### config.mk
export PLATFORM = asap7
export DESIGN_NAME = pipeline_control
export DESIGN_NICKNAME = d
export VERILOG_FILES = /design/src/rtl/pipeline_control.sv
export SDC_FILE = /design/constraint.sdc
export NUM_CORES = 1
export LEC_CHECK = 0
export ABC_AREA = 1
export BUFFER_PORTS_ARGS = -buffer_cell BUFx2_ASAP7_75t_R
export CORE_MARGIN = 0.5
export CORE_UTILIZATION = 35
export CORNER = TC
export DETAILED_ROUTE_END_ITERATION = 10
export GPL_TIMING_DRIVEN = 0
export MAX_ROUTING_LAYER = M5
export PLACE_DENSITY = 0.81
export SETUP_SLACK_MARGIN = 2.0
export SLEW_MARGIN = 20
export SYNTH_ARGS = -nofsm -noshare
export SYNTH_HDL_FRONTEND = slang
export SYNTH_SLANG_ARGS = --single-unit
### constraint.sdc
# times in ps, capacitances in fF
create_clock -name CLK -period 390 [get_ports CLK]
set_clock_uncertainty 15 [all_clocks]
set_input_delay 19.5 -clock CLK [delete_from_list [all_inputs] [get_ports CLK]]
set_output_delay 19.5 -clock CLK [all_outputs]
set_load 1 [all_outputs]
### src/rtl/pipeline_control.sv
// Hazard, stall and flush control for a five-stage pipeline, with a halt drain sequence.
// Define PIPE_PERF_CNT_EN to add the cycle_cnt / stall_cnt performance counters.
module pipeline_control (
  input  logic        CLK,
  input  logic        RST,
  input  logic        ihit,
  input  logic        dhit,
  input  logic        dREN_mem,
  input  logic        dWEN_mem,
  input  logic        dREN_ex,
  input  logic [4:0]  wsel_ex,
  input  logic [4:0]  rs_id,
  input  logic [4:0]  rt_id,
  input  logic        rt_used_id,
  input  logic        branch_taken_mem,
  input  logic        jump_id,
  input  logic        halt_mem,
  output logic        pc_enable,
  output logic        ifid_enable,
  output logic        ifid_flush,
  output logic        idex_enable,
  output logic        idex_flush,
  output logic        exmem_enable,
  output logic        exmem_flush,
  output logic        memwb_enable,
  output logic        memwb_flush,
`ifdef PIPE_PERF_CNT_EN
  output logic [31:0] cycle_cnt,
  output logic [31:0] stall_cnt,
`endif
  output logic        halted
);

  localparam logic [1:0] RUN    = 2'd0;
  localparam logic [1:0] DWAIT  = 2'd1;
  localparam logic [1:0] DRAIN  = 2'd2;
  localparam logic [1:0] HALTED = 2'd3;

  logic [1:0] state_q, state_d;
  logic       memok, load_use;

  assign memok    = !(dREN_mem || dWEN_mem) || dhit;
  assign load_use = dREN_ex && (wsel_ex != 5'd0) &&
                    ((wsel_ex == rs_id) || (rt_used_id && (wsel_ex == rt_id)));

  always_comb begin
    state_d      = state_q;
    pc_enable    = 1'b0;
    ifid_enable  = 1'b0;
    idex_enable  = 1'b0;
    exmem_enable = 1'b0;
    memwb_enable = 1'b0;
    ifid_flush   = 1'b0;
    idex_flush   = 1'b0;
    exmem_flush  = 1'b0;
    memwb_flush  = 1'b0;
    halted       = 1'b0;

    if (RST) begin
      state_d     = RUN;
      ifid_flush  = 1'b1;
      idex_flush  = 1'b1;
      exmem_flush = 1'b1;
      memwb_flush = 1'b1;
    end else begin
      unique case (state_q)
        RUN, DWAIT: begin
          if (memok) begin
            state_d      = RUN;
            pc_enable    = 1'b1;
            ifid_enable  = 1'b1;
            idex_enable  = 1'b1;
            exmem_enable = 1'b1;
            memwb_enable = 1'b1;
            if (!ihit) begin
              pc_enable  = 1'b0;
              ifid_flush = 1'b1;
            end
            if (jump_id) ifid_flush = 1'b1;
            // A load-use stall must keep IF/ID intact, so it cancels any fetch bubble.
            if (load_use) begin
              pc_enable   = 1'b0;
              ifid_enable = 1'b0;
              ifid_flush  = 1'b0;
              idex_flush  = 1'b1;
            end
            // A taken branch squashes the younger stages, so the stall is moot.
            if (branch_taken_mem) begin
              pc_enable   = 1'b1;
              ifid_enable = 1'b1;
              ifid_flush  = 1'b1;
              idex_flush  = 1'b1;
              exmem_flush = 1'b1;
            end
            if (halt_mem) begin
              pc_enable   = 1'b0;
              exmem_flush = 1'b1;
              state_d     = DRAIN;
            end
          end else begin
            state_d = DWAIT;
          end
        end
        DRAIN: begin
          memwb_enable = 1'b1;
          state_d      = HALTED;
        end
        HALTED: begin
          halted = 1'b1;
        end
        default: state_d = RUN;
      endcase
    end
  end

  always_ff @(posedge CLK or posedge RST) begin
    if (RST) state_q <= RUN;
    else     state_q <= state_d;
  end

`ifdef PIPE_PERF_CNT_EN
  always_ff @(posedge CLK or posedge RST) begin
    if (RST) begin
      cycle_cnt <= 32'd0;
      stall_cnt <= 32'd0;
    end else if (state_q != HALTED) begin
      cycle_cnt <= cycle_cnt + 32'd1;
      if (!pc_enable) stall_cnt <= stall_cnt + 32'd1;
    end
  end
`endif

endmodule

==> reports/results.ini, run 1 <==
[synth]
syn-mean-instance-area_sq_um = 0.120
ys_types = 20
ys_seq_elements = 2
syn_area_sq_um = 6.23
synthCells = 52
synth_warnings = 1
seq_area_frac_synth_pct = 12.2

[final_layout]
largest_register = state_q
multi_input_area_sq_um = 4.94
regArea_sq_um = 0.758
largestRegisters = state_q x2
n_fill_cell = 109
drive_above_1_share_pct = 54.8
nets = 121
num_antenna_cells = 0
area_growth_pct = 61.6
largest_register_ffs = 2
fin_cells = 123
finalInstanceArea_sq_um = 10.1
fin_util_pct = 59.7

[critical_path]
timing.rr.start = state_q[1]
reg2reg_depth = 3
crit_path_start_kind = register
rrSetupSlack_ps = 218
worstPathArrival_ps = 212
crit_start = state_q[1]
timing_worst_setup_path_type = reg -> out
worstPathMaxFanout = 4
endpoint_kind = output pin
r2r_end = state_q[0]
crit_path_end = pc_enable
required_ps = 356

[grt]
grt_max_degree = 9
grt-ovfl-total = 0
grt_pass1_vias = 636
grt_usage_pct = 8.10
grt_pass1_wl_um = 216

[floorplanning]
dieArea_sq_um = 27.2
io_pins = 36
rows = 15
start_util_pct = 37.0
die_y_um = 5.22
core_area_sq_um = 16.8
die_width_um = 5.22

[placement]
place.gp.congestion = 0.575
place_ws_ps = 177
dp_cells = 118
dp_hpwl_um = 111
port_buffers = 35
dpl_cell_area_sq_um = 9.70

[sta]
slew_viol_final = 0
fmax_ghz = 4.05
slew_headroom_pct = 86.7
setup_viol = 0
tns_ps = 0
fin_crit_sh_pct = 63.2
hold_violations = 0
min_period_ps = 247
setup_slack_ps = 143
tightest_slew_ps = 42.5
grt_setup_unrepaired = false

[power]
p_leak_nw = 7.19
p_int_uw = 24.2
comb_power_share_pct = 58.4
vdd_ir_drop_max_mv = 1.26
sw_frac_of_total_pct = 37.2
p_sw_uw = 14.3
pwr-share-seq_pct = 13.1
powerDensity_nw_per_um2 = 3820
power.share.clock_pct = 28.5

[routing]
drtAntennaViolNets = 0
vias = 554
dr.first_iter.drc_count = 6
dr.pass1.iters = 2
routed_wl_um = 111
drc_errors = 0
via_per_inst = 4.50
wire_per_inst_um = 0.902

[clock_tree]
cts.clk_slew.worst_paths_ps = 7
clock_path_buffers = 2
root_buffer = BUFx2
clock_sinks = 2
numCtsBuffers = 3
cts_tree = done
ctsResizeCount = 0
htreeDepth = 1
clkLatencyLatePin_ps = 33

[outcome]
outcome = completed

[job]
cap_viol_max_count = 0

[worst_hold_path]
worstHoldPathType = in -> reg

[kinds of logic (layout without fill, tap and decap cells)]
group	Yosys count	after routing	share of synthesized area [%]
AOI/OAI and AO/OA	10	10	17.6
other	1	2	0.703
xor gates and xnor gates	10	10	28.1
DFF	2	2	12.2
and+or+nand+nor	20	20	33.7
buffers and inverters	9	49	7.73
[critical path, stage by stage, from the launching register on]
cell,delay (ps)
DFFASRHQNx1,53
INVx1,22
NOR2x1,29
AND2x4,29
OAI21x1,13
NOR2x2,13
BUFx2,20
[final cells by class]
type | count | area share, %
inverters | 7 | 3.33
multi-input cells | 40 | 49.1
well taps | 30 | 8.70
flip-flops and latches | 2 | 7.54
plain buffers | 2 | 1.45
clock buffers | 3 | 2.17
repair buffers | 37 | 26.8
tie cells | 2 | 0.870
[metrics by stage]
step / total power, mW / hold slack (ps)
after CTS: 0.0389 / 12.7
final: 0.0385 / 12.2
after global placement: 0.0272 / 17.1
after floorplan: 0.0180 / -9.34
after detailed placement: 0.0275 / 17.1
after global routing: 0.0404 / 12.6
[per-layer routing]
metal  routed length, um  up-vias  global-route usage [%]
M7                     0        -                       -
M6                     0        0                       -
M5                     9        0                    4.54
M4                    13       17                    3.60
M3                    52       44                    12.0
M2                    36      264                    10.7
M1                     -      229                       -
[synthesized netlist by cell type]
| cell type | count | area (sq um) |
|---|---|---|
| XNOR2x1 | 10 | 1.75 |
| NOR2x1 | 6 | 0.525 |
| INVx1 | 5 | 0.219 |
| NAND2x1 | 4 | 0.350 |
| OAI21x1 | 4 | 0.467 |
| OA21x2 | 3 | 0.306 |
| AND3x1 | 2 | 0.175 |
| AOI21x1 | 2 | 0.233 |
| BUFx2 | 2 | 0.146 |
| DFFASRHQNx1 | 2 | 0.758 |
| INVx2 | 2 | 0.117 |
| OR3x1 | 2 | 0.175 |
| AND2x4 | 1 | 0.146 |
| AO21x1 | 1 | 0.0875 |
| NAND2x2 | 1 | 0.146 |
| NAND3x1 | 1 | 0.160 |
| NOR2x2 | 1 | 0.146 |
| NOR3x1 | 1 | 0.160 |
| OR2x4 | 1 | 0.117 |
| TIEHIx1 | 1 | 0.0437 |
[placed cells by master (no fill, tap or decap)]
cell | synthesis | layout
BUFx2 | 2 | 42
XNOR2x1 | 10 | 10
NOR2x1 | 6 | 6
INVx1 | 5 | 5
NAND2x1 | 4 | 4
OAI21x1 | 4 | 4
OA21x2 | 3 | 3
INVx2 | 2 | 2
AND3x1 | 2 | 2
AOI21x1 | 2 | 2
OR3x1 | 2 | 2
DFFASRHQNx1 | 2 | 2
TIEHIx1 | 1 | 2
NAND2x2 | 1 | 1
NAND3x1 | 1 | 1
NOR3x1 | 1 | 1
OR2x4 | 1 | 1
AND2x4 | 1 | 1
AO21x1 | 1 | 1
NOR2x2 | 1 | 1
[worst min-delay path by stage]
stage | to | cells after the start | slack [ps] | start
after floorplan | state_q[0] | 1 | -9 | RST
after global placement | state_q[0] | 2 | 17 | RST
after detailed placement | state_q[0] | 2 | 17 | RST
after CTS | state_q[0] | 3 | 13 | RST
after global routing | state_q[0] | 3 | 13 | RST
final | state_q[0] | 3 | 12 | RST
[what timing repair did]
action,in CTS,in global routing
hold buffers,2,0
hold endpoints to repair,3,0
setup buffers,0,0
[power groups by stage]
| stage | Clock [mW] | Combinational (mW) | Sequential [mW] |
|---|---|---|---|
| floorplan | 0 | 0.0129 | 0.00508 |
| global placement | 0 | 0.0221 | 0.00508 |
| detailed placement | 0 | 0.0224 | 0.00509 |
| CTS | 0.0111 | 0.0228 | 0.00504 |
| global route | 0.0116 | 0.0237 | 0.00507 |
| finish | 0.0110 | 0.0225 | 0.00504 |
(Power assumes the default switching activity.)
==> run 2, diff against run 1 <==
==> constraint.sdc (replaced) <==
# times in ps, capacitances in fF
create_clock -name CLK -period 240 [get_ports CLK]
set_clock_uncertainty 15 [all_clocks]
set_input_delay 12 -clock CLK [delete_from_list [all_inputs] [get_ports CLK]]
set_output_delay 12 -clock CLK [all_outputs]
set_load 1 [all_outputs]
==> reports/results.ini, run 2 (synthesis gave the netlist of run 1 again) <==
[sta]
slew_viol_final = 0
fin_crit_sh_pct = 94.0
setup_viol = 0
grt_setup_unrepaired = false
slew_headroom_pct = 88.2
hold_violations = 0
setup_slack_ps = 14.4
worst_hold_slack_ps = 4.55
tightest_slew_ps = 37.7
tns_ps = 0
min_period_ps = 226
fmax_ghz = 4.43

[critical_path]
timing_worst_setup_path_type = reg -> out
timing.rr.start = state_q[1]
crit_top_cell = NOR2x2
crit_path_top_delay_cell = DFFASRHQNx1
worstPathArrival_ps = 199
slowest_delay_ps = 57
required_ps = 213
crit_path_start_kind = register
path_cells = INVx2, NOR2x2, AND2x4, OAI21x1, NOR2x2, BUFx2
worstPathMaxFanout = 4
endpoint_kind = output pin
crit_start = state_q[1]

[outcome]
outcome = completed

[power]
powerDensity_nw_per_um2 = 6220
p_sw_uw = 23.6
p_int_uw = 39.4
comb_power_share_pct = 58.7
vdd_ir_drop_max_mv = 2.20
p_total_uw = 63.0
pwr-share-seq_pct = 13.1
power.share.clock_pct = 28.2
sw_frac_of_total_pct = 37.4
p_leak_nw = 7.26

[job]
cap_viol_max_count = 0

[clock_tree]
clock_path_buffers = 2
numCtsBuffers = 3
clkLatencyLatePin_ps = 33
htreeDepth = 1
root_buffer = BUFx2
cts_tree = done
clock_sinks = 2
cts.clk_slew.worst_paths_ps = 7
post-cts-setup-buffer-count = 0

[routing]
vias = 554
wire_per_inst_um = 0.902
dr.pass1.iters = 2
drc_errors = 0
routed_wl_um = 111
via_per_inst = 4.50
drtAntennaViolNets = 0
dr.first_iter.drc_count = 6

[final_layout]
area_growth_pct = 62.8
num_antenna_cells = 0
largest_register_ffs = 2
nets = 121
final_cell_mix = 42 x BUFx2, 10 x XNOR2x1, 5 x NOR2x1
final_common_cell = BUFx2
fin_cells = 123
finalInstanceArea_sq_um = 10.1
largest_register = state_q
largestRegisters = state_q x2
fin_util_pct = 60.2
drive_above_1_share_pct = 57.0

[floorplanning]
die_width_um = 5.22
dieArea_sq_um = 27.2
io_pins = 36
rows = 15
start_util_pct = 37.0
core_area_sq_um = 16.8
die_y_um = 5.22

[grt]
grt-ovfl-total = 0
grt_pass1_wl_um = 216
grt_pass1_vias = 636
grt_max_degree = 9
grt_usage_pct = 8.10

[worst_hold_path]
hp-start = RST
worstHoldPathType = in -> reg

[placement]
dp_hpwl_um = 111
port_buffers = 35
dp_cells = 118
dpl_cell_area_sq_um = 9.70
place_ws_ps = 35.5
place.gp.congestion = 0.575

run 2: worst max-delay path, delay by kind of cell (launching register included):
family | cells | cell delay, ps
AOI/OAI and AO/OA | 1 | 13
buffers and inverters | 2 | 39
DFF | 1 | 57
and+or+nand+nor | 3 | 56
run 2: path summary, 6_finish.rpt:
check / to / slack [ps] / cells after the start
setup / recovery: pc_enable / 14 / 6
hold / removal: state_q[0] / 5 / 3
setup reg to reg: state_q[0] / 82 / 3
hold reg to reg: state_q[1] / 65 / 2
max in group asynchronous: state_q[0] / 184 / 4
min in group asynchronous: state_q[1] / 9 / 4
run 2: routing by layer:
| metal | part of all wire (%) | vias up | GRT usage (%) | wire, um |
|---|---|---|---|---|
| M2 | 32 | 262 | 10.7 | 36 |
| M5 | 7.2 | 0 | 4.54 | 8 |
| M6 | 0 | 0 | - | 0 |
| M1 | - | 229 | - | - |
| M3 | 47 | 46 | 12.0 | 52 |
| M4 | 13 | 17 | 3.60 | 14 |
| M7 | 0 | - | - | 0 |
run 2: layout make-up:
type,count,area (sq um)
clock buffers,3,0.219
plain buffers,2,0.146
flip-flops and latches,2,0.758
fillers,108,6.71
repair buffers,37,2.70
well taps,30,0.875
tie cells,2,0.0875
inverters,7,0.350
multi-input cells,40,5.00
run 2: repair_timing:
item,in CTS,in global routing
endpoints found under the hold margin,3,0
gates resized for setup,1,1
setup endpoints to repair,1,2
hold buffers,2,0
run 2: power groups by stage:
stage / clock [mW] / sequential [mW] / combinational, mW
floorplan: 0 / 0.00825 / 0.0210
global placement: 0 / 0.00826 / 0.0359
detailed placement: 0 / 0.00827 / 0.0364
CTS: 0.0180 / 0.00819 / 0.0374
global route: 0.0189 / 0.00833 / 0.0390
finish: 0.0178 / 0.00827 / 0.0370
==> run 3, diff against run 2 <==
--- a/config.mk
+++ b/config.mk
@@ -5,7 +5,6 @@
 export SDC_FILE = /design/constraint.sdc
 export NUM_CORES = 1
 export LEC_CHECK = 0
-export ABC_AREA = 1
 export BUFFER_PORTS_ARGS = -buffer_cell BUFx2_ASAP7_75t_R
 export CORE_MARGIN = 0.5
 export CORE_UTILIZATION = 35
==> reports/results.ini, run 3 <==
[outcome]
outcome = completed

[final_layout]
num_antenna_cells = 0
final_cell_mix = 41 x BUFx2, 9 x XOR2x2, 7 x OA21x2
largestRegisters = state_q x2
largest_register = state_q
drive_above_1_share_pct = 73.9
nets = 120
final_common_cell = BUFx2
area_growth_pct = 63.3
n_fill_cell = 116
finalInstanceArea_sq_um = 10.0
largest_register_ffs = 2

[floorplanning]
dieArea_sq_um = 26.9
die_width_um = 5.18
core_area_sq_um = 16.6
io_pins = 36
rows = 15
start_util_pct = 36.8
die_y_um = 5.18

[critical_path]
timing.rr.start = state_q[1]
timing_worst_setup_path_type = reg -> out
crit_path_end = pc_enable
r2r_end = state_q[0]
reg2reg_depth = 3
endpoint_kind = output pin
worstPathArrival_ps = 206
crit_start = state_q[1]
crit_path_start_kind = register
required_ps = 213
rrSetupSlack_ps = 86
worstPathMaxFanout = 3

[synth]
synth_warnings = 1
synth_common_cells = 9 x XOR2x2, 7 x OA21x2, 4 x INVx1, 4 x OR3x1, 3 x OA211x2
synthCells = 50
synthFlopType = DFFASRHQNx1
ys_types = 21
ys_async_sr_fraction_pct = 100
synth_top_area_share_pct = 23.6
yosys.area.top_type = XOR2x2
ys_seq_elements = 2
syn-mean-instance-area_sq_um = 0.122
synth_area_leaders = XOR2x2 24%, DFFASRHQNx1 12%, OA21x2 12%, OA211x2 5.7%, OR3x1 5.7%
seq_area_frac_synth_pct = 12.4
syn_area_sq_um = 6.12
synth_most_common_cell = XOR2x2

[power]
p_total_uw = 63.8
p_leak_nw = 7.99
vdd_ir_drop_max_mv = 1.67
powerDensity_nw_per_um2 = 6380

[routing]
vias = 628
wire_per_inst_um = 1.07
drtAntennaViolNets = 0
drt-m2-wl_um = 43
dr.first_iter.drc_count = 0
dr.pass1.iters = 1
drc_errors = 0
wl_m4_um = 12
via_per_inst = 5.15
routed_wl_um = 131
m3_length_um = 64

[clock_tree]
clock_sinks = 2
ctsResizeCount = 0
cts_tree = done
numCtsBuffers = 3
clkLatencyLatePin_ps = 33
clock_path_buffers = 2
cts.clk_slew.worst_paths_ps = 7
root_buffer = BUFx2
htreeDepth = 1

[sta]
grt_setup_unrepaired = true
tightest_slew_ps = 29.9
worst_hold_slack_ps = 9.25
min_period_ps = 233
slew_headroom_pct = 90.7
hold_violations = 0
tns_ps = 0
setup_viol = 0
slew_viol_final = 0
setup_slack_ps = 7.05
fmax_ghz = 4.29
fin_crit_sh_pct = 97.1

[placement]
place.gp.congestion = 0.531
dp_hpwl_um = 113
place_ws_ps = 10.3
dpl_cell_area_sq_um = 9.52
port_buffers = 34

[grt]
grt_pass1_wl_um = 247
grt_max_degree = 7
grt-ovfl-total = 0
grt_usage_pct = 9.07
grt_pass1_vias = 666

[worst_hold_path]
worstHoldPathType = in -> async

[job]
cap_viol_max_count = 0

## run 3: changes by cell type in the layout (fill, tap and decap cells not counted), sizes merged, moves of 3 or more
cell,previous run,this run
OA211,0,3
XNOR2,10,1
NOR2,7,2
XOR2,0,9
BUF,42,45
NAND2,5,2
OA21,3,7
OAI21,4,1
## run 3: how the worst min path moves through the flow
stage | startpoint | endpoint | slack, ps | cells past startpoint
after floorplan | RST | state_q[0] | -4 | 2
after global placement | RST | state_q[1] | -3 | 2
after detailed placement | RST | state_q[1] | -2 | 2
after CTS | halt_mem | state_q[1] | 8 | 3
after global routing | halt_mem | state_q[1] | 9 | 3
final | RST | state_q[1] | 9 | 4
## run 3: critical path: stages, from the launching register on
cell and delay (ps):
DFFASRHQNx1 56, OA211x2 43, OA211x2 37, OA21x2 18, BUFx2 19
## run 3: cell families after synthesis
logic type | after synthesis | share of synthesized area [%]
flops | 2 | 12.4
other cells | 1 | 0.714
compound gates | 14 | 24.0
buf+inv | 9 | 14.3
xor+xnor | 10 | 26.2
simple gates | 14 | 22.4
## run 3: cell type report
type | count | area [sq um] | area share, %
Clock buffer | 3 | 0.219 | 2.19
Inverter | 5 | 0.321 | 3.21
Tap cell | 30 | 0.875 | 8.75
Buffer | 3 | 0.408 | 4.08
Multi-Input combinational cell | 38 | 4.45 | 44.5
Timing Repair Buffer | 39 | 2.89 | 28.9
Sequential cell | 2 | 0.758 | 7.58
Tie cell | 2 | 0.0875 | 0.875
## run 3: through the flow
| step | cells | util (%) |
|---|---|---|
| 2_1_floorplan | 51 | - |
| 3_3_place_gp | 115 | 57.3 |
| 3_5_place_dp | 115 | 57.3 |
| 4_1_cts | 120 | 59.1 |
| 5_1_grt | 122 | 60.2 |
| 6_report | 122 | 60.2 |
## run 3: what timing repair did
item,in CTS,in global routing
cloned,0,0
hold endpoints to repair,4,0
setup buffers,1,2
endpoints found under the setup margin,1,3
hold buffers,2,0
pin swaps,1,1
## run 3: power breakdown
group	switching, mW	internal, mW	total, mW
clock network	0.00538	0.0124	0.0178
registers	0.000337	0.00791	0.00825
logic	0.0141	0.0236	0.0377
## run 3: metal layers
layer	part of all wire (%)	global-route usage [%]
M2	33	13.5
M3	49	13.2
M4	9.2	2.85
M5	7.6	4.93
M6	0	-
M7	0	-
